The PDK used here is IHP SG13G2 with a modified .lib file: the timing, capacitance and power values were changed, while the .lef, .gds and wire RC files are unchanged. All results below are for the modified .lib, and differ from what the original PDK gives.

[config.mk]
export PLATFORM = ihp-sg13g2
export DESIGN_NAME = ps2_kbd_rx_flat
export DESIGN_NICKNAME = d
export VERILOG_FILES = /design/src/rtl/ps2_kbd_rx_if.sv /design/src/rtl/ps2_kbd_rx.sv /design/src/flat_wrapper.sv
export SDC_FILE = /design/constraint.sdc
export NUM_CORES = 1
export LEC_CHECK = 0
export BUFFER_PORTS_ARGS = -buffer_cell sg13g2_buf_2
export CORE_ASPECT_RATIO = 2
export CORE_MARGIN = 18
export CORE_UTILIZATION = 37
export CTS_BUF_LIST = sg13g2_buf_4
export DETAILED_ROUTE_END_ITERATION = 8
export LIB_FILES = /design/modified/sg13g2_stdcell_typ_1p20V_25C.lib
export PLACE_DENSITY = 0.6
export SETUP_SLACK_MARGIN = 0.15
export SLEW_MARGIN = 20
export SYNTH_ARGS = -nofsm -noshare
export SYNTH_HDL_FRONTEND = slang
export SYNTH_SLANG_ARGS = --single-unit
export TNS_END_PERCENT = 1
[constraint.sdc]
create_clock -name clk -period 3 [get_ports clk]
set_input_delay 0.3 -clock clk [delete_from_list [all_inputs] [get_ports clk]]
set_output_delay 0.3 -clock clk [all_outputs]
set_load 0.005 [all_outputs]
[src/rtl/ps2_kbd_rx_if.sv]
// ps2_kbd_rx_if: byte stream from the PS/2 keyboard receiver to the core.
// The receiver drives data/valid and the consumer drives ready.
// With PS2_KBD_EXT_DECODE_EN defined, the extended/release flags travel
// alongside each byte.
interface ps2_kbd_rx_if;
   logic [7:0] rx_data;
   logic       rx_valid;
   logic       rx_ready;
`ifdef PS2_KBD_EXT_DECODE_EN
   logic       rx_ext;
   logic       rx_release;

   modport master (output rx_data, rx_valid, rx_ext, rx_release, input rx_ready);
   modport slave  (input rx_data, rx_valid, rx_ext, rx_release, output rx_ready);
`else
   modport master (output rx_data, rx_valid, input rx_ready);
   modport slave  (input rx_data, rx_valid, output rx_ready);
`endif
endinterface

[src/rtl/ps2_kbd_rx.sv]
// ps2_kbd_rx: PS/2 keyboard receiver.
// The receiver synchronises and deglitches ps2_clk/ps2_data, then deserialises
// 11-bit frames (start, 8 data bits LSB-first, odd parity, stop). Good bytes are
// buffered in a first-word-fall-through FIFO.
// Optional feature macro: PS2_KBD_EXT_DECODE_EN folds the E0/F0 prefixes into
// rx_ext/rx_release flags that are stored with each byte.
module ps2_kbd_rx #(
   parameter int FILTER_LEN     = 4,
   parameter int TIMEOUT_CYCLES = 50000,
   parameter int FIFO_BITS      = 3
) (
   input  logic         clk,
   input  logic         reset,
   input  logic         ps2_clk,
   input  logic         ps2_data,
   ps2_kbd_rx_if.master bus,
   output logic         rx_overflow,
   output logic         err_parity,
   output logic         err_frame,
   output logic [7:0]   err_count,
   output logic         busy
);

`ifdef PS2_KBD_EXT_DECODE_EN
   localparam int W = 10;
`else
   localparam int W = 8;
`endif
   localparam int          DEPTH     = 2**FIFO_BITS;
   localparam logic [3:0]  FLT_LAST  = 4'(FILTER_LEN - 1);
   localparam logic [16:0] TMO_LIMIT = 17'(TIMEOUT_CYCLES);

   typedef enum logic [1:0] {S_IDLE, S_DATA, S_PARITY, S_STOP} state_t;

   logic [1:0]  clk_sync, data_sync;
   logic [1:0]  flt;                 // [0] = filtered clk, [1] = filtered data
   logic [3:0]  flt_cnt [2];
   logic        flt_clk_q;
   logic        fe, d;
   state_t      state, state_n;
   logic [7:0]  shreg;
   logic [2:0]  bit_cnt;
   logic        acc, parity_ok;
   logic [16:0] tmo_cnt;
   logic        tmo_hit;
   logic        ev_frame, ev_par, ev_ovf, byte_done;
   logic        push_q;
   logic [W-1:0] push_word;
   logic [W-1:0] mem [DEPTH];
   logic [FIFO_BITS:0] wptr, rptr;
   logic        empty, full, pop, wr_en;
   logic [W-1:0] head;

   // Two-flop synchronisers; both lines idle high.
   always_ff @(posedge clk or posedge reset) begin
      if (reset) begin
         clk_sync  <= 2'b11;
         data_sync <= 2'b11;
      end else begin
         // NOTE: sequential state uses non-blocking assignments so every flop samples pre-edge values.
         clk_sync  <= {clk_sync[0], ps2_clk};
         data_sync <= {data_sync[0], ps2_data};
      end
   end

   // Counter filters: a line flips after FILTER_LEN consecutive differing samples.
   always_ff @(posedge clk or posedge reset) begin
      if (reset) begin
         flt       <= 2'b11;
         flt_clk_q <= 1'b1;
         for (int i = 0; i < 2; i++) flt_cnt[i] <= '0;
      end else begin
         flt_clk_q <= flt[0];
         for (int i = 0; i < 2; i++) begin
            if ((i == 0 ? clk_sync[1] : data_sync[1]) == flt[i]) begin
               flt_cnt[i] <= '0;
            end else if (flt_cnt[i] == FLT_LAST) begin
               flt[i]     <= ~flt[i];
               flt_cnt[i] <= '0;
            end else begin
               flt_cnt[i] <= flt_cnt[i] + 4'd1;
            end
         end
      end
   end

   assign fe      = flt_clk_q & ~flt[0];
   assign d       = flt[1];
   assign tmo_hit = (state != S_IDLE) && !fe && (tmo_cnt == TMO_LIMIT);

   // Frame FSM state register.
   always_ff @(posedge clk or posedge reset) begin
      if (reset) state <= S_IDLE;
      else       state <= state_n;
   end

   // Frame FSM next state and per-frame verdicts.
   always_comb begin
      // NOTE: defaults first so no path leaves a combinational output unassigned (no latches).
      state_n   = state;
      ev_frame  = 1'b0;
      ev_par    = 1'b0;
      byte_done = 1'b0;
      if (tmo_hit) begin
         state_n  = S_IDLE;
         ev_frame = 1'b1;
      end else if (fe) begin
         unique case (state)
            S_IDLE:   if (!d) state_n = S_DATA; else ev_frame = 1'b1;
            S_DATA:   if (bit_cnt == 3'd7) state_n = S_PARITY;
            S_PARITY: state_n = S_STOP;
            S_STOP: begin
               state_n = S_IDLE;
               if (!d)             ev_frame  = 1'b1;
               else if (!parity_ok) ev_par   = 1'b1;
               else                byte_done = 1'b1;
            end
            default:  state_n = S_IDLE;
         endcase
      end
   end

   // Deserialiser, parity accumulator and inter-edge timeout counter.
   always_ff @(posedge clk or posedge reset) begin
      if (reset) begin
         shreg     <= '0;
         bit_cnt   <= '0;
         acc       <= 1'b1;
         parity_ok <= 1'b0;
         tmo_cnt   <= '0;
      end else begin
         tmo_cnt <= (state == S_IDLE || fe) ? 17'd0 : tmo_cnt + 17'd1;
         if (fe) begin
            unique case (state)
               S_IDLE: begin
                  bit_cnt <= '0;
                  acc     <= 1'b1;
               end
               S_DATA: begin
                  shreg   <= {d, shreg[7:1]};
                  acc     <= acc ^ d;
                  bit_cnt <= bit_cnt + 3'd1;
               end
               S_PARITY: parity_ok <= ~(acc ^ d);
               default: ;
            endcase
         end
      end
   end

`ifdef PS2_KBD_EXT_DECODE_EN
   logic ext_flag, rel_flag;

   // Prefix folding: E0/F0 set flags; the next byte is pushed with them.
   always_ff @(posedge clk or posedge reset) begin
      if (reset) begin
         push_q    <= 1'b0;
         push_word <= '0;
         ext_flag  <= 1'b0;
         rel_flag  <= 1'b0;
      end else begin
         push_q <= 1'b0;
         if (ev_frame || ev_par || ev_ovf) begin
            ext_flag <= 1'b0;
            rel_flag <= 1'b0;
         end
         if (byte_done) begin
            if (shreg == 8'hE0) begin
               ext_flag <= 1'b1;
            end else if (shreg == 8'hF0) begin
               rel_flag <= 1'b1;
            end else begin
               push_q    <= 1'b1;
               push_word <= {ext_flag, rel_flag, shreg};
               ext_flag  <= 1'b0;
               rel_flag  <= 1'b0;
            end
         end
      end
   end
`else
   // Every good byte is queued for the FIFO one cycle after the stop bit.
   always_ff @(posedge clk or posedge reset) begin
      if (reset) begin
         push_q    <= 1'b0;
         push_word <= '0;
      end else begin
         push_q <= byte_done;
         if (byte_done) push_word <= shreg;
      end
   end
`endif

   assign empty  = (wptr == rptr);
   assign full   = (wptr[FIFO_BITS] != rptr[FIFO_BITS]) &&
                   (wptr[FIFO_BITS-1:0] == rptr[FIFO_BITS-1:0]);
   assign pop    = !empty && bus.rx_ready;
   assign wr_en  = push_q && (!full || pop);
   assign ev_ovf = push_q && full && !pop;

   // FIFO storage.
   always_ff @(posedge clk) begin
      // NOTE: storage is not reset; entries are only visible once written, and output is gated while empty.
      if (wr_en) mem[wptr[FIFO_BITS-1:0]] <= push_word;
   end

   // FIFO pointers, each with an extra wrap bit.
   always_ff @(posedge clk or posedge reset) begin
      if (reset) begin
         wptr <= '0;
         rptr <= '0;
      end else begin
         if (wr_en) wptr <= wptr + 1'b1;
         if (pop)   rptr <= rptr + 1'b1;
      end
   end

   assign head          = mem[rptr[FIFO_BITS-1:0]];
   assign bus.rx_valid  = !empty;
   assign bus.rx_data   = empty ? 8'h00 : head[7:0];
`ifdef PS2_KBD_EXT_DECODE_EN
   assign bus.rx_ext     = !empty && head[9];
   assign bus.rx_release = !empty && head[8];
`endif
   assign busy = (state != S_IDLE);

   // Error pulses and the saturating event counter, updated on the same edge.
   always_ff @(posedge clk or posedge reset) begin
      if (reset) begin
         err_parity  <= 1'b0;
         err_frame   <= 1'b0;
         rx_overflow <= 1'b0;
         err_count   <= '0;
      end else begin
         err_parity  <= ev_par;
         err_frame   <= ev_frame;
         rx_overflow <= ev_ovf;
         if ((ev_par || ev_frame || ev_ovf) && err_count != 8'hFF)
            err_count <= err_count + 8'd1;
      end
   end

endmodule
[src/flat_wrapper.sv]
// flat-port wrapper written by rule: the top's interface ports become plain ports
module ps2_kbd_rx_flat 
#(
   parameter int FILTER_LEN     = 4,
   parameter int TIMEOUT_CYCLES = 50000,
   parameter int FIFO_BITS      = 3
)
  (clk, reset, ps2_clk, ps2_data, rx_overflow, err_parity, err_frame, err_count, busy, bus_rx_data, bus_rx_valid, bus_rx_ready);
  ps2_kbd_rx_if bus_i ();
  input  logic clk;
  input  logic reset;
  input  logic ps2_clk;
  input  logic ps2_data;
  output logic rx_overflow;
  output logic err_parity;
  output logic err_frame;
  output logic [7:0] err_count;
  output logic busy;
  output wire logic [$bits(bus_i.rx_data)-1:0] bus_rx_data;
  output wire logic [$bits(bus_i.rx_valid)-1:0] bus_rx_valid;
  input wire logic [$bits(bus_i.rx_ready)-1:0] bus_rx_ready;
  assign bus_rx_data = bus_i.rx_data;
  assign bus_rx_valid = bus_i.rx_valid;
  assign bus_i.rx_ready = bus_rx_ready;
  ps2_kbd_rx #(.FILTER_LEN(FILTER_LEN), .TIMEOUT_CYCLES(TIMEOUT_CYCLES), .FIFO_BITS(FIFO_BITS)) u_core (.clk(clk), .reset(reset), .ps2_clk(ps2_clk), .ps2_data(ps2_data), .bus(bus_i), .rx_overflow(rx_overflow), .err_parity(err_parity), .err_frame(err_frame), .err_count(err_count), .busy(busy));
endmodule
[ihp-sg13g2_excerpts/config.mk]
# Some lines of ihp-sg13g2/config.mk
# A value set with ?= is a default, which the design's own settings replace.
export DONT_USE_CELLS += \
sg13g2_lgcp_1 \
sg13g2_sighold \
sg13g2_slgcp_1 \
sg13g2_dfrbp_2
export CORE_MARGIN ?= 17.5
export PLACE_DENSITY ?= 0.65
export MIN_ROUTING_LAYER    ?= Metal2
export MAX_ROUTING_LAYER    ?= Metal5
[ihp-sg13g2_excerpts/tech.lef]
# Some lines of ihp-sg13g2/lef/sg13g2_tech.lef
LAYER Metal1
  TYPE ROUTING ;
  DIRECTION HORIZONTAL ;
  PITCH 0.42 ;
  WIDTH 0.16 ;
END Metal1
LAYER Metal2
  TYPE ROUTING ;
  DIRECTION VERTICAL ;
  PITCH 0.48 ;
  WIDTH 0.20 ;
END Metal2
LAYER Metal3
  TYPE ROUTING ;
  DIRECTION HORIZONTAL ;
  PITCH 0.42 ;
  WIDTH 0.20 ;
END Metal3
LAYER Metal4
  TYPE ROUTING ;
  DIRECTION VERTICAL ;
  PITCH 0.48 ;
  WIDTH 0.20 ;
END Metal4
LAYER Metal5
  TYPE ROUTING ;
  DIRECTION HORIZONTAL ;
  PITCH 0.42 ;
  WIDTH 0.20 ;
END Metal5
# Some lines of ihp-sg13g2/lef/sg13g2_stdcell.lef
SITE CoreSite
  CLASS CORE ;
  SIZE 0.48 BY 3.78 ;
END CoreSite
[ihp-sg13g2_excerpts/setRC.tcl]
# Some lines of ihp-sg13g2/setRC.tcl
# kohm/um and pF/um, for estimates until the routed wires are extracted.
set_layer_rc -layer Metal2 -resistance 2.53519E-03 -capacitance 1.69121E-04
set_layer_rc -layer Metal3 -resistance 1.54329E-03 -capacitance 1.82832E-04
set_layer_rc -layer Metal4 -resistance 6.31424E-04 -capacitance 1.66454E-04
set_layer_rc -layer Metal5 -resistance 6.84051E-04 -capacitance 8.57431E-05
set_wire_rc -signal -resistance 2.07259E-03 -capacitance 1.73072E-04
set_wire_rc -clock -resistance 2.48603E-03 -capacitance 1.44812E-04
[ihp-sg13g2_excerpts/modified/cells.lib]
/* modified .lib: these are not the original PDK's values */
/* Excerpt of the modified library that the flow read. Cells: for some kinds of gate, the type with
   the most instances after synthesis (run 1). Some cells of the worst setup path after layout (run
   1) are included. Delay tables are given for some arcs of that path, cut to the rows and columns
   near its slews and loads. Of an arc's conditions, only those that set its delay on the path are
   kept. The other tables are samples, cut to their first index points. Other cells, attributes and
   tables are omitted. */
/* /design/modified/sg13g2_stdcell_typ_1p20V_25C.lib (modified) */
library (sg13g2_stdcell_typ_1p20V_25C) {
  delay_model : table_lookup;
  capacitive_load_unit (1,pf);
  leakage_power_unit : "1pW";
  time_unit : "1ns";
  voltage_unit : "1V";
  input_threshold_pct_fall : 50;
  input_threshold_pct_rise : 50;
  nom_voltage : 1.2;
  output_threshold_pct_fall : 50;
  output_threshold_pct_rise : 50;
  slew_lower_threshold_pct_fall : 20;
  slew_lower_threshold_pct_rise : 20;
  slew_upper_threshold_pct_fall : 80;
  slew_upper_threshold_pct_rise : 80;
  power_lut_template (POWER_7x7ds1) {
    variable_1 : input_transition_time;
    variable_2 : total_output_net_capacitance;
  }
  lu_table_template (TIMING_DELAY_7x7ds1) {
    variable_1 : input_net_transition;
    variable_2 : total_output_net_capacitance;
  }
  power_lut_template (passive_POWER_7x1ds1) {
    variable_1 : input_transition_time;
  }
  cell (sg13g2_a21oi_1) {
    area : 9.072;
    cell_leakage_power : 180.874;
    pin (Y) {
      direction : "output";
      function : "!((A1*A2)+B1)";
      max_capacitance : 0.3;
      timing () {
        related_pin : "A2";
        timing_sense : negative_unate;
        timing_type : combinational;
        cell_rise (TIMING_DELAY_7x7ds1) {
          index_1 ("0.0186, 0.0966");
          index_2 ("0.001, 0.0234");
          values ( \
            "0.0593411, 0.201367", \
            "0.0897745, 0.237208" \
          );
        }
      }
    }
    pin (A1) {
      direction : "input";
      capacitance : 0.00310434;
      rise_capacitance : 0.0030755;
      fall_capacitance : 0.00313318;
    }
    pin (A2) {
      direction : "input";
      capacitance : 0.00314097;
      rise_capacitance : 0.00318869;
      fall_capacitance : 0.00309325;
    }
    pin (B1) {
      direction : "input";
      capacitance : 0.00296464;
      rise_capacitance : 0.00303726;
      fall_capacitance : 0.00289202;
    }
  }
  cell (sg13g2_and2_1) {
    area : 9.072;
    cell_leakage_power : 227.056;
    pin (X) {
      direction : "output";
      function : "(A*B)";
      max_capacitance : 0.3;
      timing () {
        related_pin : "A";
        timing_sense : positive_unate;
        timing_type : combinational;
        cell_rise (TIMING_DELAY_7x7ds1) {
          index_1 ("0.0186, 0.0966, 0.174");
          index_2 ("0.001, 0.0234, 0.039");
          values ( \
            "0.078894, 0.160748, 0.212754", \
            "0.1172, 0.200212, 0.252128", \
            "0.142337, 0.226332, 0.278517" \
          );
        }
      }
    }
    pin (A) {
      direction : "input";
      capacitance : 0.00294937;
      rise_capacitance : 0.00295147;
      fall_capacitance : 0.00294726;
    }
    pin (B) {
      direction : "input";
      capacitance : 0.0029419;
      rise_capacitance : 0.00300382;
      fall_capacitance : 0.00287998;
    }
  }
  cell (sg13g2_buf_1) {
    area : 7.2576;
    cell_leakage_power : 258.142;
    pin (X) {
      direction : "output";
      function : "A";
      max_capacitance : 0.3;
      timing () {
        related_pin : "A";
        timing_sense : positive_unate;
        timing_type : combinational;
        cell_rise (TIMING_DELAY_7x7ds1) {
          index_1 ("0.174, 0.3294");
          index_2 ("0.0234, 0.039, 0.0648, 0.108, 0.18");
          values ( \
            "0.170779, 0.214343, 0.286279, 0.406452, 0.606907", \
            "0.202704, 0.246186, 0.317797, 0.437829, 0.63809" \
          );
        }
      }
    }
    pin (A) {
      direction : "input";
      capacitance : 0.00176544;
      rise_capacitance : 0.00178833;
      fall_capacitance : 0.00174256;
    }
  }
  cell (sg13g2_buf_2) {
    area : 9.072;
    pin (X) {
      direction : "output";
      function : "A";
      max_capacitance : 0.6;
      timing () {
        related_pin : "A";
        timing_sense : positive_unate;
        timing_type : combinational;
        cell_fall (TIMING_DELAY_7x7ds1) {
          index_1 ("0.0186, 0.0966");
          index_2 ("0.001, 0.0468, 0.078");
          values ( \
            "0.0610477, 0.122568, 0.157706", \
            "0.0973287, 0.160149, 0.195372" \
          );
        }
      }
    }
    pin (A) {
      direction : "input";
      capacitance : 0.00204302;
      rise_capacitance : 0.00207714;
      fall_capacitance : 0.00200891;
    }
  }
  cell (sg13g2_dfrbpq_1) {
    area : 48.9888;
    cell_leakage_power : 587.093;
    pin (Q) {
      direction : "output";
      function : "IQ";
      max_capacitance : 0.3;
      timing () {
        related_pin : "CLK";
        timing_sense : non_unate;
        timing_type : rising_edge;
        cell_rise (TIMING_DELAY_7x7ds1) {
          index_1 ("0.0186, 0.0966");
          index_2 ("0.039, 0.0648");
          values ( \
            "0.272818, 0.346844", \
            "0.312228, 0.385885" \
          );
        }
      }
    }
    pin (CLK) {
      direction : "input";
      capacitance : 0.00315744;
      rise_capacitance : 0.00338506;
      fall_capacitance : 0.00289187;
      internal_power () {
        rise_power (passive_POWER_7x1ds1) {
          index_1 ("0.0186, 0.0966, 0.174");
          values ( \
            "0.0143608, 0.0138587, 0.013893" \
          );
        }
      }
    }
    pin (D) {
      direction : "input";
      capacitance : 0.00161837;
      rise_capacitance : 0.00160686;
      fall_capacitance : 0.00162988;
    }
    pin (RESET_B) {
      direction : "input";
      capacitance : 0.00579879;
      rise_capacitance : 0.00581011;
      fall_capacitance : 0.00578935;
    }
    ff (IQ,IQN) {
      clear : "RESET_B'";
      clocked_on : "CLK";
      next_state : "D";
    }
  }
  cell (sg13g2_inv_1) {
    area : 5.4432;
    cell_leakage_power : 90.7246;
    pin (Y) {
      direction : "output";
      function : "!(A)";
      max_capacitance : 0.3;
      timing () {
        related_pin : "A";
        timing_sense : negative_unate;
        timing_type : combinational;
        cell_rise (TIMING_DELAY_7x7ds1) {
          index_1 ("0.0186, 0.0966, 0.174");
          index_2 ("0.001, 0.0234, 0.039");
          values ( \
            "0.027968, 0.11546, 0.174266", \
            "0.0541734, 0.173235, 0.234385", \
            "0.0672646, 0.219001, 0.287282" \
          );
        }
      }
    }
    pin (A) {
      direction : "input";
      capacitance : 0.00229396;
      rise_capacitance : 0.00233536;
      fall_capacitance : 0.00225257;
    }
  }
  cell (sg13g2_mux2_1) {
    area : 18.144;
    cell_leakage_power : 344.875;
    pin (X) {
      direction : "output";
      function : "(!S*A0)+(S*A1)";
      max_capacitance : 0.3;
      internal_power () {
        related_pin : "S";
        rise_power (POWER_7x7ds1) {
          index_1 ("0.0186, 0.0966, 0.174");
          index_2 ("0.001, 0.0234, 0.039");
          values ( \
            "0.0111644, 0.0116326, 0.0116664", \
            "0.0110521, 0.0114965, 0.0115683", \
            "0.0110137, 0.011371, 0.0114468" \
          );
        }
      }
    }
    pin (A0) {
      direction : "input";
      capacitance : 0.00311422;
      rise_capacitance : 0.00316177;
      fall_capacitance : 0.00306665;
    }
    pin (A1) {
      direction : "input";
      capacitance : 0.00323076;
      rise_capacitance : 0.00327813;
      fall_capacitance : 0.0031834;
    }
    pin (S) {
      direction : "input";
      capacitance : 0.00565635;
      rise_capacitance : 0.00570818;
      fall_capacitance : 0.00560451;
    }
  }
  cell (sg13g2_mux4_1) {
    area : 38.1024;
    pin (X) {
      direction : "output";
      function : "(A0*(!S0*!S1))+(A1*(S0*!S1))+(A2*(!S0*S1))+(A3*(S0*S1))";
      max_capacitance : 0.3;
      timing () {
        related_pin : "S0";
        timing_sense : negative_unate;
        timing_type : combinational;
        when : "(A2 * !A3 * S1)";
        cell_fall (TIMING_DELAY_7x7ds1) {
          index_1 ("0.0966, 0.174, 0.3294");
          index_2 ("0.001, 0.0234, 0.039");
          values ( \
            "0.436036, 0.58633, 0.661351", \
            "0.483014, 0.633144, 0.707351", \
            "0.552137, 0.701912, 0.775817" \
          );
        }
      }
    }
    pin (A0) {
      direction : "input";
      capacitance : 0.00311629;
      rise_capacitance : 0.00316499;
      fall_capacitance : 0.00306759;
    }
    pin (A1) {
      direction : "input";
      capacitance : 0.00309091;
      rise_capacitance : 0.00313662;
      fall_capacitance : 0.00304521;
    }
    pin (A2) {
      direction : "input";
      capacitance : 0.00311478;
      rise_capacitance : 0.00316154;
      fall_capacitance : 0.00306802;
    }
    pin (A3) {
      direction : "input";
      capacitance : 0.00318395;
      rise_capacitance : 0.0032294;
      fall_capacitance : 0.00313849;
    }
    pin (S0) {
      direction : "input";
      capacitance : 0.00923863;
      rise_capacitance : 0.0110103;
      fall_capacitance : 0.00746693;
    }
    pin (S1) {
      direction : "input";
      capacitance : 0.00562022;
      rise_capacitance : 0.0056821;
      fall_capacitance : 0.00555834;
    }
  }
  cell (sg13g2_nand2_1) {
    area : 7.2576;
    cell_leakage_power : 100.745;
    pin (Y) {
      direction : "output";
      function : "!(A*B)";
      max_capacitance : 0.3;
      timing () {
        related_pin : "A";
        timing_sense : negative_unate;
        timing_type : combinational;
        cell_rise (TIMING_DELAY_7x7ds1) {
          index_1 ("0.0186, 0.0966, 0.174");
          index_2 ("0.001, 0.0234");
          values ( \
            "0.0295334, 0.112918", \
            "0.0568173, 0.168367", \
            "0.0704331, 0.2123" \
          );
        }
      }
    }
    pin (A) {
      direction : "input";
      capacitance : 0.00282821;
      rise_capacitance : 0.00286909;
      fall_capacitance : 0.00278734;
    }
    pin (B) {
      direction : "input";
      capacitance : 0.00291856;
      rise_capacitance : 0.00303411;
      fall_capacitance : 0.002803;
    }
  }
  cell (sg13g2_nor2_1) {
    area : 7.2576;
    cell_leakage_power : 159.213;
    pin (Y) {
      direction : "output";
      function : "!(A+B)";
      max_capacitance : 0.3;
      timing () {
        related_pin : "B";
        timing_sense : negative_unate;
        timing_type : combinational;
        cell_fall (TIMING_DELAY_7x7ds1) {
          index_1 ("0.0186, 0.0966");
          index_2 ("0.001, 0.0234, 0.039");
          values ( \
            "0.0287397, 0.0966002, 0.141756", \
            "0.0565874, 0.156913, 0.20592" \
          );
        }
      }
    }
    pin (A) {
      direction : "input";
      capacitance : 0.00294946;
      rise_capacitance : 0.00292181;
      fall_capacitance : 0.0029771;
    }
    pin (B) {
      direction : "input";
      capacitance : 0.00283149;
      rise_capacitance : 0.00290299;
      fall_capacitance : 0.00275998;
    }
  }
  cell (sg13g2_o21ai_1) {
    area : 9.072;
    cell_leakage_power : 315.334;
    pin (Y) {
      direction : "output";
      function : "!((A1+A2)*B1)";
      max_capacitance : 0.3;
      timing () {
        related_pin : "A1";
        timing_sense : negative_unate;
        timing_type : combinational;
        cell_rise (TIMING_DELAY_7x7ds1) {
          index_1 ("0.0186, 0.0966");
          index_2 ("0.001, 0.0234");
          values ( \
            "0.10561, 0.353331", \
            "0.15065, 0.404531" \
          );
        }
      }
    }
    pin (A1) {
      direction : "input";
      capacitance : 0.00273096;
      rise_capacitance : 0.00280599;
      fall_capacitance : 0.00265593;
    }
    pin (A2) {
      direction : "input";
      capacitance : 0.00270589;
      rise_capacitance : 0.00285731;
      fall_capacitance : 0.00255446;
    }
    pin (B1) {
      direction : "input";
      capacitance : 0.0025998;
      rise_capacitance : 0.00267269;
      fall_capacitance : 0.00252691;
    }
  }
  cell (sg13g2_or2_1) {
    area : 9.072;
    cell_leakage_power : 271.152;
    pin (X) {
      direction : "output";
      function : "(A+B)";
      max_capacitance : 0.3;
      timing () {
        related_pin : "A";
        timing_sense : positive_unate;
        timing_type : combinational;
        cell_rise (TIMING_DELAY_7x7ds1) {
          index_1 ("0.0186, 0.0966");
          index_2 ("0.001, 0.0234");
          values ( \
            "0.0839864, 0.182288", \
            "0.13936, 0.238442" \
          );
        }
      }
    }
    pin (A) {
      direction : "input";
      capacitance : 0.00229594;
      rise_capacitance : 0.00228715;
      fall_capacitance : 0.00230472;
    }
    pin (B) {
      direction : "input";
      capacitance : 0.00213632;
      rise_capacitance : 0.00218453;
      fall_capacitance : 0.0020881;
    }
  }
  cell (sg13g2_tiehi) {
    area : 7.2576;
    cell_leakage_power : 66.776;
    pin (L_HI) {
      direction : "output";
      function : "1";
    }
  }
  cell (sg13g2_xnor2_1) {
    area : 14.5152;
    cell_leakage_power : 368.11;
    pin (Y) {
      direction : "output";
      function : "!(A^B)";
      max_capacitance : 0.3;
      timing () {
        related_pin : "A";
        timing_sense : non_unate;
        timing_type : combinational;
        cell_rise (TIMING_DELAY_7x7ds1) {
          index_1 ("0.0186, 0.0966, 0.174");
          index_2 ("0.001, 0.0234");
          values ( \
            "0.0614676, 0.210649", \
            "0.0925897, 0.246999", \
            "0.111923, 0.278395" \
          );
        }
      }
      internal_power () {
        related_pin : "B";
        rise_power (POWER_7x7ds1) {
          index_1 ("0.0186, 0.0966");
          index_2 ("0.001, 0.0234, 0.039");
          values ( \
            "0.00668191, 0.00665414, 0.00650255", \
            "0.00639867, 0.0065311, 0.00649892" \
          );
        }
      }
    }
    pin (A) {
      direction : "input";
      capacitance : 0.00556557;
      rise_capacitance : 0.00559843;
      fall_capacitance : 0.00553271;
    }
    pin (B) {
      direction : "input";
      capacitance : 0.00503743;
      rise_capacitance : 0.00505851;
      fall_capacitance : 0.00501634;
    }
  }
}
# results with the modified .lib
Word level (Yosys, flattened, before mapping)
Memory sizes are Yosys's and may differ from the RTL's.
Cells that the tools add are included.
- register bits: 75
- RAM bits: 64
- input port bits: 5
- output and inout port bits: 21
- memories: 1
- memories (memory ; depth ; width ; rd ports ; clocked after Yosys merged registers in ; write ports ; line ; text):
    u_core.mem ; 8 ; 8 ; 1 ; 0 ; 1 ; ps2_kbd_rx.sv:49 ; logic [W-1:0] mem [DEPTH];
- $add $sub $neg: 7
- eq/ne operators: 15
- mux-type cells: 30
- bitwise gates (word level): 7
- reductions and logical operators: 26
- operators by type and width (kind ; count):
    $add 17x1->17 const B ; 1
    $eq 17x16->1 const B ; 1
    $mux 17 ; 1
    $add 4x1->4 const B ; 4
    $mux 1 ; 16
    $mux 4 ; 4
    $reduce_and 2->1 ; 5
    $add 8x1->8 const B ; 1
    $eq 4x2->1 const B ; 2
    $logic_and 1x1->1 ; 8
    $mux 2 ; 4
    $mux 8 ; 1
    $ne 8x8->1 const B ; 1
    $pmux 2 s4 ; 1
    $pmux 3 s2 ; 1
    $reduce_bool 2->1 ; 3
    $not 1->1 ; 5
    $eq 2x2->1 const B ; 2
    $eq 4x4->1 ; 1
    $logic_not 1->1 ; 4
    $logic_or 1x1->1 ; 4
    $pmux 1 s2 ; 2
    $add 3x1->3 const B ; 1
    $eq 3x3->1 ; 1
    other kinds (10) ; 11

Logic depth before layout (Yosys ltp)
Gate-level depths: netlist (run 1).
- word-level depth: 9
- mapped depth: 9

Worst setup path after synthesis (run 1)
OpenSTA, ideal clock, no wires.
- path type: reg-to-output
- start: register u_core.rptr[0]
- end: output port bus_rx_data[6]
- arrival time: 1.386 ns
- path slack: 1.314 ns
- stages on the path, launching flop included: 7
- buffers on the path: 3
- path through: dfrbpq_1 -> buf_1 -> buf_2 -> buf_2 -> mux4_1 -> a21oi_1 -> nor2_1
- cells in the longest elaborated chain, start to end: 2
- elaborated cells on any way between the ends: 3
- classes of those cells: eq/ne (1); mux (1); memory (1)
- RTL lines (what ; line ; text):
    from (decl) ; ps2_kbd_rx.sv:50 ; logic [FIFO_BITS:0] wptr, rptr;
    from (signal assigned) ; ps2_kbd_rx.sv:214 ; if (pop) rptr <= rptr + 1'b1;
    $mem_v2 8x8 / $eq 4x4->1 (equally long branches) ; n/a ;
    $mux 8 * ; ps2_kbd_rx.sv:220 ; assign bus.rx_data = empty ? 8'h00 : head[7:0];
    to (decl) ; flat_wrapper.sv:19 ; output wire logic [$bits(bus_i.rx_data)-1:0] bus_rx_data;
Mark *: on every way between the ends. The rest lies on a longest branch, timed or not.

Final worst setup path (run 1)
- start: register u_core.rptr[0]
- end: output port bus_rx_data[5]
Same word-level chain as after synthesis.

The excerpt's cells in the synthesized netlist (run 1)
- cells by type (cell type ; count ; area (sq um)):
    dfrbpq_1 ; 139 ; 6809.4
    mux2_1 ; 86 ; 1560.4
    nor2_1 ; 45 ; 326.6
    buf_1 ; 24 ; 174.2
    xnor2_1 ; 23 ; 333.8
    nand2_1 ; 20 ; 145.2
    mux4_1 ; 16 ; 609.6
    a21oi_1 ; 15 ; 136.1
    buf_2 ; 14 ; 127.0
    inv_1 ; 13 ; 70.8
    o21ai_1 ; 8 ; 72.6
    and2_1 ; 7 ; 63.5
    or2_1 ; 4 ; 36.3
    tiehi ; 1 ; 7.3
    types not in the excerpt (21) ; 92 ; 1126.7
    all cells ; 507 ; 11599.4

Cell delays on the worst setup path of the routed design (run 1)
Extracted parasitics: loads include the wires, and delays are computed at the effective capacitance, not at the whole load.
- path type: reg-to-output
- clock arrival at the launching flip-flop: 0.3688 ns
- arc by arc (cell type ; timing arc ; transitions ; input wire delay (ns) ; input transition (ns) ; fanout ; output load (pF) ; cell delay (ns)):
    dfrbpq_1 ; CLK->Q ; rise->rise ; 0.0000 ; 0.0413 ; 6 ; 0.0546 ; 0.3285
    buf_1 ; A->X ; rise->rise ; 0.0004 ; 0.2323 ; 7 ; 0.0472 ; 0.2489
    buf_1 ; A->X ; rise->rise ; 0.0004 ; 0.1976 ; 5 ; 0.0753 ; 0.3185
    mux4_1 ; S0->X ; rise->fall ; 0.0014 ; 0.3101 ; 1 ; 0.0046 ; 0.5678
    a21oi_1 ; A2->Y ; fall->rise ; 0.0000 ; 0.0887 ; 1 ; 0.0043 ; 0.1085
    nor2_1 ; B->Y ; rise->fall ; 0.0000 ; 0.0724 ; 1 ; 0.0029 ; 0.0558
    buf_2 ; A->X ; fall->fall ; 0.0000 ; 0.0698 ; 1 ; 0.0072 ; 0.0932
- arrival time: 2.0922 ns
- required time: 2.7000 ns
- path slack: 0.6078 ns

# results with the modified .lib
==> impl_results.md, run 1 <==
- Outcome: complete, but fails checks
- Failing checks: max-fanout violations
- Crit. End Element: output pin
- GRT Overall Usage: 0.0518
- Max-Cap Viols: 0
- DRC violations left: 0
- Starting DRT DRC Count: 173
- Critical Path AT: roughly 2.1 ns
- Routability congestion estimate from global placement: ~0.48
- Grt Metal2 use: 0.149
- Max Slew Vio Count: 0
- Register bit total from synthesis: 139
- Most used cell, CP: buf_1
- Routed wire per std cell: between 20 and 30 um
- Hpwl dp: approximately 12000 um
- Worst path slowest cell: mux4_1
- Syn-to-layout area delta: 12.0%
- Worst IR drop on VDD: between 0.006 and 0.007 V
- Max frequency: 0.418 GHz
- CTS tree: built
- Post-CTS setup buffer count: 0
- Psw: around 0.00081 W
- # fillers: ~1.8k
- Mapped Avg Cell Area: 22.9 sq um
- Clk pin slew, worst setup/hold paths: approximately 0.040 ns
- Sw frac: 0.149
- Total grt overflow: 0
- Tcrit/Tclk final: 0.797
- Largest net degree at the start of global routing: 17
- Post-route setup TNS: 0 ns
- Crit-path max FO: 7
- Distinct cells, synth: 35
- Worst setup margin: slightly above 0.6 ns
- H-tree Lvls: 5
- Clock root cell: buf_4
- TritonCTS Sinks: around 140
- Slew margin rel.: 0.779
- Total CTS buffers: 49
- FP Rows: 66
- Unrepaired setup endpoints after global routing: false
- Core Util, Final: 0.417
- CTS Buffer Depth: 3
- PostCTS Resize Cnt: 0
- Static leakage: ~1400 nW
- Well Taps: 0
- Worst-Margin Slew: about 0.55 ns
- Syn Inst Count: ~510
- Metal3 GRT Util: 0.0681
- Total core area: around 0.031 sq mm
- Synth top area share: 0.587
- Final setup fails: 0
- Mean number of vias per cell: roughly 5.9
- Largest cells by area after synthesis: dfrbpq_1, mux2_1, mux4_1, xnor2_1, nor2_1
- Yosys top cell by area: dfrbpq_1
- Reg2Reg Depth: 6
- Final Hold Fails: 0
- Final ANT Viol Nets: 0
- Drt total wl: ~17000 um
- First-pass GRT wire length: between 20000 and 30000 um
- Total I/O pin count: 26
- Initial antenna violation count: 0
- Fin nets: 645
- P_int: around 0.0046 W
- Crit path max-delay family: buffers and inverters
- Die width: approximately 160 um
- Clk network pwr share: 0.248
- CTS Hold Buffers Added: 0
- Die ar.: approximately 0.046 sq mm
- Data required time of the worst path: between 2 and 3 ns
- Vias in the first global route: between 4k and 5k
- Area occupied by multi-input gates: approximately 0.0042 sq mm
- Worst hold-check path type: flop to flop
- Share of cells above drive strength 1: 0.145
- Crit start category: flop
- Via count: between 3k and 4k
- Type of the worst setup path: flop to output pin
- Register area share after synthesis: 0.587
- Combinational share of power: 0.073
- Worst path cell trace: buf_1 > buf_1 > mux4_1 > a21oi_1 > nor2_1 > buf_2
- GR Util Metal4: 0
- Wire length on Metal4: around 180 um
- TritonRoute pass-1 iters: 4
- Synthesized area: 0.0116 sq mm
- Most used routing layer: Metal2
- Setup WS pre-CTS: between 0.9 and 1 ns
- Latest clock arrival within the worst-skew pair: 0.37 ns
- Hold Path Stages: 0
- Sequential cell area: 0.00681 sq mm
- YS warnings: 1
- Die Height: about 290 um
- Pwr Density: between 400 and 500 mW/mm^2
- Final min period: 2.39 ns
- Starting density of the core: 0.373
- Port Buffer Count: 25
- Metal3 Routed Length: between 6000 and 7000 um
- # diodes: 0
- CP Depth: 6
- Sequential share of power: 0.679
- CP bufs+invs: 3
- Max-fanout violation count: 1
- CP peak stage delay: 0.57 ns
- Routed length on Metal2: 10400 um
- Post-route clock skew: about 0.016 ns
-- power groups by stage --
stage	combinational, W	clock [W]	sequential, W
after floorplan	0.000401	0	0.00368
after global placement	0.000384	0	0.00372
after detailed placement	0.000396	0	0.00373
after CTS	0.000398	0.00137	0.00369
after global routing	0.000442	0.00147	0.00370
final	0.000396	0.00135	0.00369
-- flip-flops by register name (all words and copies together), names as in the netlist, 2 cells and up --
register          cells
u_core.mem           64
u_core.tmo_cnt       17
u_core.err_count      8
u_core.flt_cnt        8
u_core.push_word      8
u_core.shreg          8
u_core.rptr           4
u_core.wptr           4
u_core.bit_cnt        3
u_core.clk_sync       2
u_core.data_sync      2
u_core.flt            2
u_core.state          2
-- path summary, 6_finish.rpt --
check | slack [ns] | from | end
worst max-delay path | 0.61 | u_core.rptr[0] | bus_rx_data[5]
worst min-delay path | 0.21 | u_core.clk_sync[0] | u_core.clk_sync[1]
worst max register to register | 0.90 | u_core.rptr[0] | u_core.mem[3][1]
min in group asynchronous | 0.28 | reset | u_core.err_parity
worst min register to register | 0.21 | u_core.clk_sync[0] | u_core.clk_sync[1]
max in group asynchronous | 1.91 | reset | u_core.rptr[1]
-- layer usage --
metal / vias to the layer above / share of wire
Metal5: - / 0
Metal4: 0 / 0.011
Metal3: 41 / 0.37
Metal2: 1722 / 0.62
Metal1: 2066 / -
-- area by class of cell --
type | instances | area share
sequential | 139 | 0.524
multi-input combinational | 308 | 0.326
clock buffer | 60 | 0.0671
timing repair buffer | 65 | 0.0412
tie | 64 | 0.0358
inverter | 13 | 0.00545
-- per-stage QoR --
step | power [W] | area [sq um] | hold WS (ns) | cells
after floorplan | 0.00408 | 12100 | 0.190 | 570
after global placement | 0.00410 | 12100 | 0.193 | 587
after detailed placement | 0.00412 | 12100 | 0.195 | 587
after CTS | 0.00546 | 13000 | 0.0244 | 647
after global routing | 0.00562 | 13000 | 0.208 | 649
final | 0.00543 | 13000 | 0.210 | 649
-- cell families (layout without fill, tap and decap cells) --
kind of cell	after synthesis	count (layout)	share of synthesized area
AND/OR/NAND/NOR	144	144	0.112
flip-flops	139	139	0.587
multiplexers	102	102	0.187
buffers and inverters	59	138	0.0471
XOR/XNOR	37	37	0.0463
AO/OA/AOI/OAI	25	25	0.0200
other	1	64	0.000626
-- cells in the mapped netlist (all sizes together) --
| cell type | count |
|---|---|
| nor3 | 10 |
| tiehi | 1 |
| inv | 13 |
| nand4 | 7 |
| nor2 | 46 |
| nand3 | 15 |
| dfrbpq | 139 |
| o21ai | 8 |
| and4 | 3 |
| mux4 | 16 |
| nand2 | 22 |
| nor4 | 5 |
| a22oi | 1 |
| buf | 46 |
| and3 | 3 |
| mux2 | 86 |
| xnor2 | 23 |
| xor2 | 14 |
| and2 | 7 |
| nand2b | 4 |
| a21o | 1 |
| nor2b | 15 |
| nand3b | 2 |
| a21oi | 15 |
| or2 | 5 |
-- worst reg2reg max path, stage by stage (launching register included) --
cell and delay (ns):
dfrbpq_1 0.33, xor2_1 0.15, nor3_2 0.24, nand2_2 0.19
nand4_1 0.14, or2_1 0.45, mux2_1 0.48
-- layout by cell type, fill, tap and decap left out, types with 4 or more instances in the layout --
master / count
nor3_1: 9
buf_1: 38
xor2_1: 14
nand4_1: 7
and2_1: 7
tiehi: 64
buf_4: 60
buf_2: 25
nor2_1: 45
dfrbpq_1: 139
a21oi_1: 15
nand2_1: 20
mux2_1: 86
o21ai_1: 8
inv_1: 13
nand3_1: 15
nor2b_1: 15
mux4_1: 16
or2_1: 4
xnor2_1: 23
Power figures use the tool's default switching activity.
==> run 2: changes to the inputs <==
==> constraint.sdc (replaced) <==
create_clock -name clk -period 2.5 [get_ports clk]
set_input_delay 0.25 -clock clk [delete_from_list [all_inputs] [get_ports clk]]
set_output_delay 0.25 -clock clk [all_outputs]
set_load 0.005 [all_outputs]
# results with the modified .lib
==> run 2 against run 1 <==
Effect of this change: the flow still finishes with violations (max-fanout violations); clock skew shrank 0.0029 ns; flip-flop and latch count is the same; wire length grew 1.3%; combinational power grew 21%; clock-buffer cell count is the same; clock power grew 19%; critical path type unchanged; critical endpoint is now bus_rx_data[6]; highest routed layer unchanged.
==> impl_results.md, run 2 (same netlist as run 1, synthesis figures left out) <==
- Outcome: complete, but fails checks
- Failing checks: max-fanout violations
- Final ANT Viol Nets: 0 (unchanged)
- Metal3 Routed Length: 6290 um (+2.1%)
- Die width: 161 um (unchanged)
- Post-CTS setup buffer count: 0 (unchanged)
- CTS Buffer Depth: 3 (unchanged)
- Crit path max-delay family: multiplexers
- Critical Path AT: 1.83 ns (-0.26 ns)
- Max-fanout violation count: 1 (unchanged)
- Mean number of vias per cell: 5.98 (+1.3%)
- Data required time of the worst path: 2.25 ns (-0.45 ns)
- Post-route cell area: 0.0130 sq mm (about the same)
- Dpl cell area: 0.0121 sq mm (about the same)
- Port Buffer Count: 25 (unchanged)
- Largest register FFs: 64 (unchanged)
- CP peak stage delay: 0.54 ns (-0.03 ns)
- Max-Cap Viols: 0 (unchanged)
- Vias in the first global route: 4141 (+0.41%)
- CTS tree: built
- Pwr Density: 502 mW/mm^2 (+20%)
- GRT Overall Usage: 0.0528 (+0.000923)
- Type of the worst setup path: flop to output pin
- CP Depth: 6 (unchanged)
- Drt total wl: 17000 um (+1.3%)
- Max frequency: about 0.48 GHz
- Total grt overflow: 0 (unchanged)
- Post-route clock skew: 0.0127 ns (-0.00294 ns)
- TritonCTS Sinks: 139 (unchanged)
- Worst-Margin Slew: 0.835 ns (+0.280 ns)
- DRC violations left: 0 (unchanged)
- Final setup fails: 0 (unchanged)
- Post-route setup TNS: 0 ns (unchanged)
- Unrepaired setup endpoints after global routing: false
- Final min period: roughly 2.1 ns
- # diodes: 0 (unchanged)
- Commonest non-fill, non-tap cell in the layout: dfrbpq_1
- # fillers: 1845 (+0.93%)
- Most used cell, CP: buf_2
- Well Taps: 0 (unchanged)
- Max Slew Vio Count: 0 (unchanged)
- Routed length on Metal2: 10600 um (+1.1%)
- Starting DRT DRC Count: 167 (-3.5%)
- Clk pin slew, worst setup/hold paths: 0.04 ns (about the same)
- Worst hold-check path type: input pin to async pin
- Fin nets: 644 (-0.16%)
- Total I/O pin count: 26 (unchanged)
- Clock root cell: buf_4
- Worst path cell trace: buf_2 > mux4_1 > nor2b_1 > a21oi_1 > nor2_1 > buf_2
- Latest clock arrival within the worst-skew pair: 0.37 ns (about the same)
- Final Hold Fails: 0 (unchanged)
- Worst setup margin: 0.416 ns (-0.192 ns)
- Routability congestion estimate from global placement: 0.473 (-0.92%)
- Tcrit/Tclk final: 0.834
- Syn-to-layout area delta: 12.0% (about the same)
- Crit start category: flop
- Share of cells above drive strength 1: 0.150 (+0.00485)
- Die Height: 286 um (unchanged)
- First-pass GRT wire length: 27600 um (+0.95%)
- CP bufs+invs: 2 (-1)
- Starting density of the core: 0.373 (unchanged)
- Most frequent cells in the layout: dfrbpq_1, mux2_1, tiehi
- Crit-path max FO: 8 (+1)
- Setup WS pre-CTS: 0.415 ns (-0.488 ns)
- Routed wire per std cell: 26.2 um (+1.4%)
- Worst path slowest cell: mux4_1
- Reg2Reg Depth: 6 (unchanged)
- Worst IR drop on VDD: 0.00709 V (+14%)
- Slew margin rel.: 0.667 (-0.112)
- Static leakage: 1430 nW (-0.46%)
- Die ar.: 0.0462 sq mm (unchanged)
- Overall power: 0.00652 W (+20%)
- Initial antenna violation count: 0 (unchanged)
- FP Rows: 66 (unchanged)
- H-tree Lvls: 5 (unchanged)
- Via count: 3874 (+1.2%)
- Wire length on Metal4: 153 um (-17%)
- Total core area: 0.0311 sq mm (unchanged)
- Total CTS buffers: 49 (unchanged)
- TritonRoute pass-1 iters: 6 (+2)
- Largest net degree at the start of global routing: 17 (unchanged)
- Crit. End Element: output pin
- Hpwl dp: 12700 um (+1.5%)
-- run 2: changes by cell type in the layout (fill, tap and decap cells not counted) --
cell   change
buf_2      +2
buf_1      -3
inv_2      +1
inv_1      -1
-- run 2: area by class of cell --
class / instances / area, sq um / area share
sequential: 139 / 6810 / 0.524
clock buffer: 60 / 871 / 0.0671
inverter: 13 / 72.6 / 0.00559
multi-input combinational: 308 / 4240 / 0.326
timing repair buffer: 64 / 532 / 0.0409
tie: 64 / 464 / 0.0358
-- run 2: worst paths after layout --
path / start / endpoint / slack [ns]
min in group clk: u_core.data_sync[0] / u_core.data_sync[1] / 0.20
max: u_core.rptr[0] / bus_rx_data[6] / 0.42
max in group asynchronous: reset / u_core.rptr[1] / 1.59
min reg2reg: u_core.data_sync[0] / u_core.data_sync[1] / 0.20
max reg2reg: u_core.rptr[1] / u_core.mem[3][7] / 0.44
min: reset / u_core.err_parity / 0.17
-- run 2: metal layers --
layer   GRT usage  up-vias  share of wire
Metal5          0        -              0
Metal1          -     2071              -
Metal3     0.0691       46           0.37
Metal2      0.152     1757           0.62
Metal4          0        0         0.0090
-- run 2: report_power, final --
part	switching [W]	internal, W	total, W
Sequential	0.000138	0.00429	0.00442
Clock	0.000592	0.00102	0.00161
Combinational	0.000238	0.000240	0.000479
-- run 2: repair_timing --
action | CTS | global route
hold endpoints to repair | 2 | 0
endpoints found under the setup margin | 5 | 0
hold buffers | 2 | 0
gates resized for setup | 1 | 0
-- run 2: per-stage QoR --
stage                      util  cells  hold WS [ns]
final                     0.417    648         0.165
after global routing      0.417    648         0.135
after CTS                 0.417    648         0.155
after detailed placement  0.388    586         0.194
after global placement    0.388    586         0.194
after floorplan               -    570         0.190
==> run 3: changes to the inputs <==
--- a/config.mk
+++ b/config.mk
@@ -12,7 +12,7 @@
 export CTS_BUF_LIST = sg13g2_buf_4
 export DETAILED_ROUTE_END_ITERATION = 8
 export LIB_FILES = /design/modified/sg13g2_stdcell_typ_1p20V_25C.lib
-export PLACE_DENSITY = 0.6
+export PLACE_DENSITY = 0.62
 export SETUP_SLACK_MARGIN = 0.15
 export SLEW_MARGIN = 20
 export SYNTH_ARGS = -nofsm -noshare
==> constraint.sdc (replaced) <==
create_clock -name clk -period 1.75 [get_ports clk]
set_input_delay 0.175 -clock clk [delete_from_list [all_inputs] [get_ports clk]]
set_output_delay 0.175 -clock clk [all_outputs]
set_load 0.005 [all_outputs]
# results with the modified .lib
==> run 3 against run 2 <==
Effect of this change: the flow still finishes with violations (max-fanout violations); setup slack worse by 0.40 ns; clock skew is 0.0012 ns higher; non-clock buffer count is 30 higher; via count is 2.3% higher; global-route usage is 0.24 points higher; design area is 4.4% higher; total power is 44% higher; combinational power is 53% higher; worst hold slack worse by 0.054 ns; largest cell class unchanged.
==> impl_results.md, run 3 (same netlist as run 1, synthesis figures left out) <==
- Most used routing layer: Metal2
- Well Taps: 0 (unchanged)
- Max-Cap Viols: 0 (unchanged)
- Syn-to-layout area delta: 16.9%
- Die width: 161 um (unchanged)
- Hpwl dp: 13500 um (+6.3%)
- First-pass GRT wire length: 28900 um (+5.0%)
- TritonCTS Sinks: 139 (unchanged)
- Crit. End Element: output pin
- Data required time of the worst path: 1.57 ns (-0.68 ns)
- Clk pin slew, worst setup/hold paths: 0.04 ns (about the same)
- Port Buffer Count: 25 (unchanged)
- DRC violations left: 0 (unchanged)
- Largest net degree at the start of global routing: 17 (unchanged)
- # fillers: 1811 (-1.8%)
- CTS Buffer Depth: 3 (unchanged)
- Die ar.: 0.0462 sq mm (unchanged)
- Max Slew Vio Count: 0 (unchanged)
- TritonRoute pass-1 iters: 4 (-2)
- Clock root cell: buf_4
- Layout Cells excl Fill: 678 (+4.6%)
- H-tree Lvls: 5 (unchanged)
- # diodes: 0 (unchanged)
- Commonest non-fill, non-tap cell in the layout: dfrbpq_1
- Largest register FFs: 64 (unchanged)
- Worst setup margin: 0.0198 ns (-0.396 ns)
- Pwr Density: 690 mW/mm^2 (+38%)
- Drt total wl: 18100 um (+6.2%)
- Unrepaired setup endpoints after global routing: true
- Failing checks: max-fanout violations
- Type of the worst setup path: flop to output pin
- Static leakage: 1430 nW (-0.21%)
- Share of cells above drive strength 1: 0.204 (+0.0538)
- Final min period: about 1.7 ns
- GR Util Metal4: 0.000986 (+0.000986)
- Final ANT Viol Nets: 0 (unchanged)
- Routed wire per std cell: 26.6 um (+1.5%)
- Starting DRT DRC Count: 184 (+10%)
- Total CTS buffers: 49 (unchanged)
- Reg2reg setup slack: 0.12 ns (-0.32 ns)
- Tcrit/Tclk final: 0.989
- CTS tree: built
- Post-route clock skew: 0.0139 ns (+0.00123 ns)
- Max frequency: ~0.58 GHz
- FP Rows: 66 (unchanged)
- Final setup fails: 0 (unchanged)
- Worst hold-check path type: input pin to async pin
- Post-route cell area: 0.0136 sq mm (+4.4%)
- Max-fanout violation count: 1 (unchanged)
- Die Height: 286 um (unchanged)
- Worst IR drop on VDD: 0.00833 V (+17%)
- Initial antenna violation count: 0 (unchanged)
- Setup WS pre-CTS: 0.00331 ns (-0.412 ns)
- GRT Overall Usage: 0.0552 (+0.00245)
- Total grt overflow: 0 (unchanged)
- Cells after DPL: 608 (+3.8%)
- Via count: 3964 (+2.3%)
- Mean number of vias per cell: 5.85 (-2.2%)
- Grt Metal2 use: 0.160 (+0.00749)
- Total I/O pin count: 26 (unchanged)
- Final Hold Fails: 0 (unchanged)
- Fin nets: 674 (+4.7%)
- Metal3 GRT Util: 0.0712 (+0.00211)
- Routability congestion estimate from global placement: 0.470 (-0.49%)
- Most frequent cells in the layout: dfrbpq_1, mux2_1, buf_4
- Crit start category: flop
- Core Util, Final: 0.435 (+0.0184)
- Critical Path AT: 1.56 ns (-0.27 ns)
- Vias in the first global route: 4302 (+3.9%)
- Latest clock arrival within the worst-skew pair: 0.37 ns (about the same)
- Total core area: 0.0311 sq mm (unchanged)
- Slew margin rel.: 0.881 (+0.214)
- Dpl cell area: 0.0123 sq mm (+1.5%)
- Outcome: complete, but fails checks
- Worst-Margin Slew: 0.298 ns (-0.537 ns)
- Starting density of the core: 0.373 (unchanged)
- Crit-path max FO: 7 (-1)
-- run 3: cell types whose count changed in the layout (fill, tap and decap cells not counted), sizes merged --
cell | before | now
buf | 122 | 152
-- run 3: layer usage --
layer	up-vias	wire length (um)	part of all wire
Metal1	2141	-	-
Metal2	1773	11400	0.63
Metal3	50	6350	0.35
Metal4	0	271	0.015
Metal5	-	0	0
-- run 3: final timing paths --
| check | end | cells past startpoint | from |
|---|---|---|---|
| max reg2reg | u_core.mem[4][5] | 8 | u_core.rptr[0] |
| max | bus_rx_data[3] | 6 | u_core.rptr[0] |
| min | u_core.state[0] | 2 | reset |
| min reg2reg | u_core.data_sync[1] | 0 | u_core.data_sync[0] |
| max in group asynchronous | u_core.flt_cnt[4] | 4 | reset |
| min in group clk | u_core.rx_overflow | 3 | bus_rx_ready |
-- run 3: where the power goes --
group          switching [W]  internal, W
Clock               0.000843      0.00146
Combinational       0.000368     0.000367
Sequential          0.000199      0.00613
Total                0.00141      0.00795
-- run 3: metrics by stage --
step           total power [W]  TNS [ns]  hold WS [ns]
2_1_floorplan          0.00698         0         0.190
3_3_place_gp           0.00706         0         0.192
3_5_place_dp           0.00710         0         0.191
4_1_cts                0.00938         0        0.0983
5_1_grt                0.00965    -0.315        0.0897
6_report               0.00936         0         0.112
-- run 3: worst max-delay path, stage by stage (launching register included) --
cell	delay [ns]
dfrbpq_2	0.23
buf_16	0.10
buf_4	0.12
mux4_1	0.48
a21oi_2	0.12
nor2_2	0.06
buf_2	0.08
-- run 3: final cells by class --
class	count	area (sq um)	share of cell area
flip-flops and latches	139	6820	0.503
multi-input cells	308	4290	0.316
clock buffers	60	871	0.0642
inverters	13	72.6	0.00535
tie cells	64	464	0.0343
repair buffers	94	1040	0.0768
-- run 3: repair_timing --
item / 4_1_cts / 5_1_grt
resized for setup: 20 / 40
pin swaps: 1 / 10
hold buffers: 2 / 0
setup endpoints to repair: 39 / 84
setup buffers: 5 / 3
hold endpoints to repair: 2 / 0
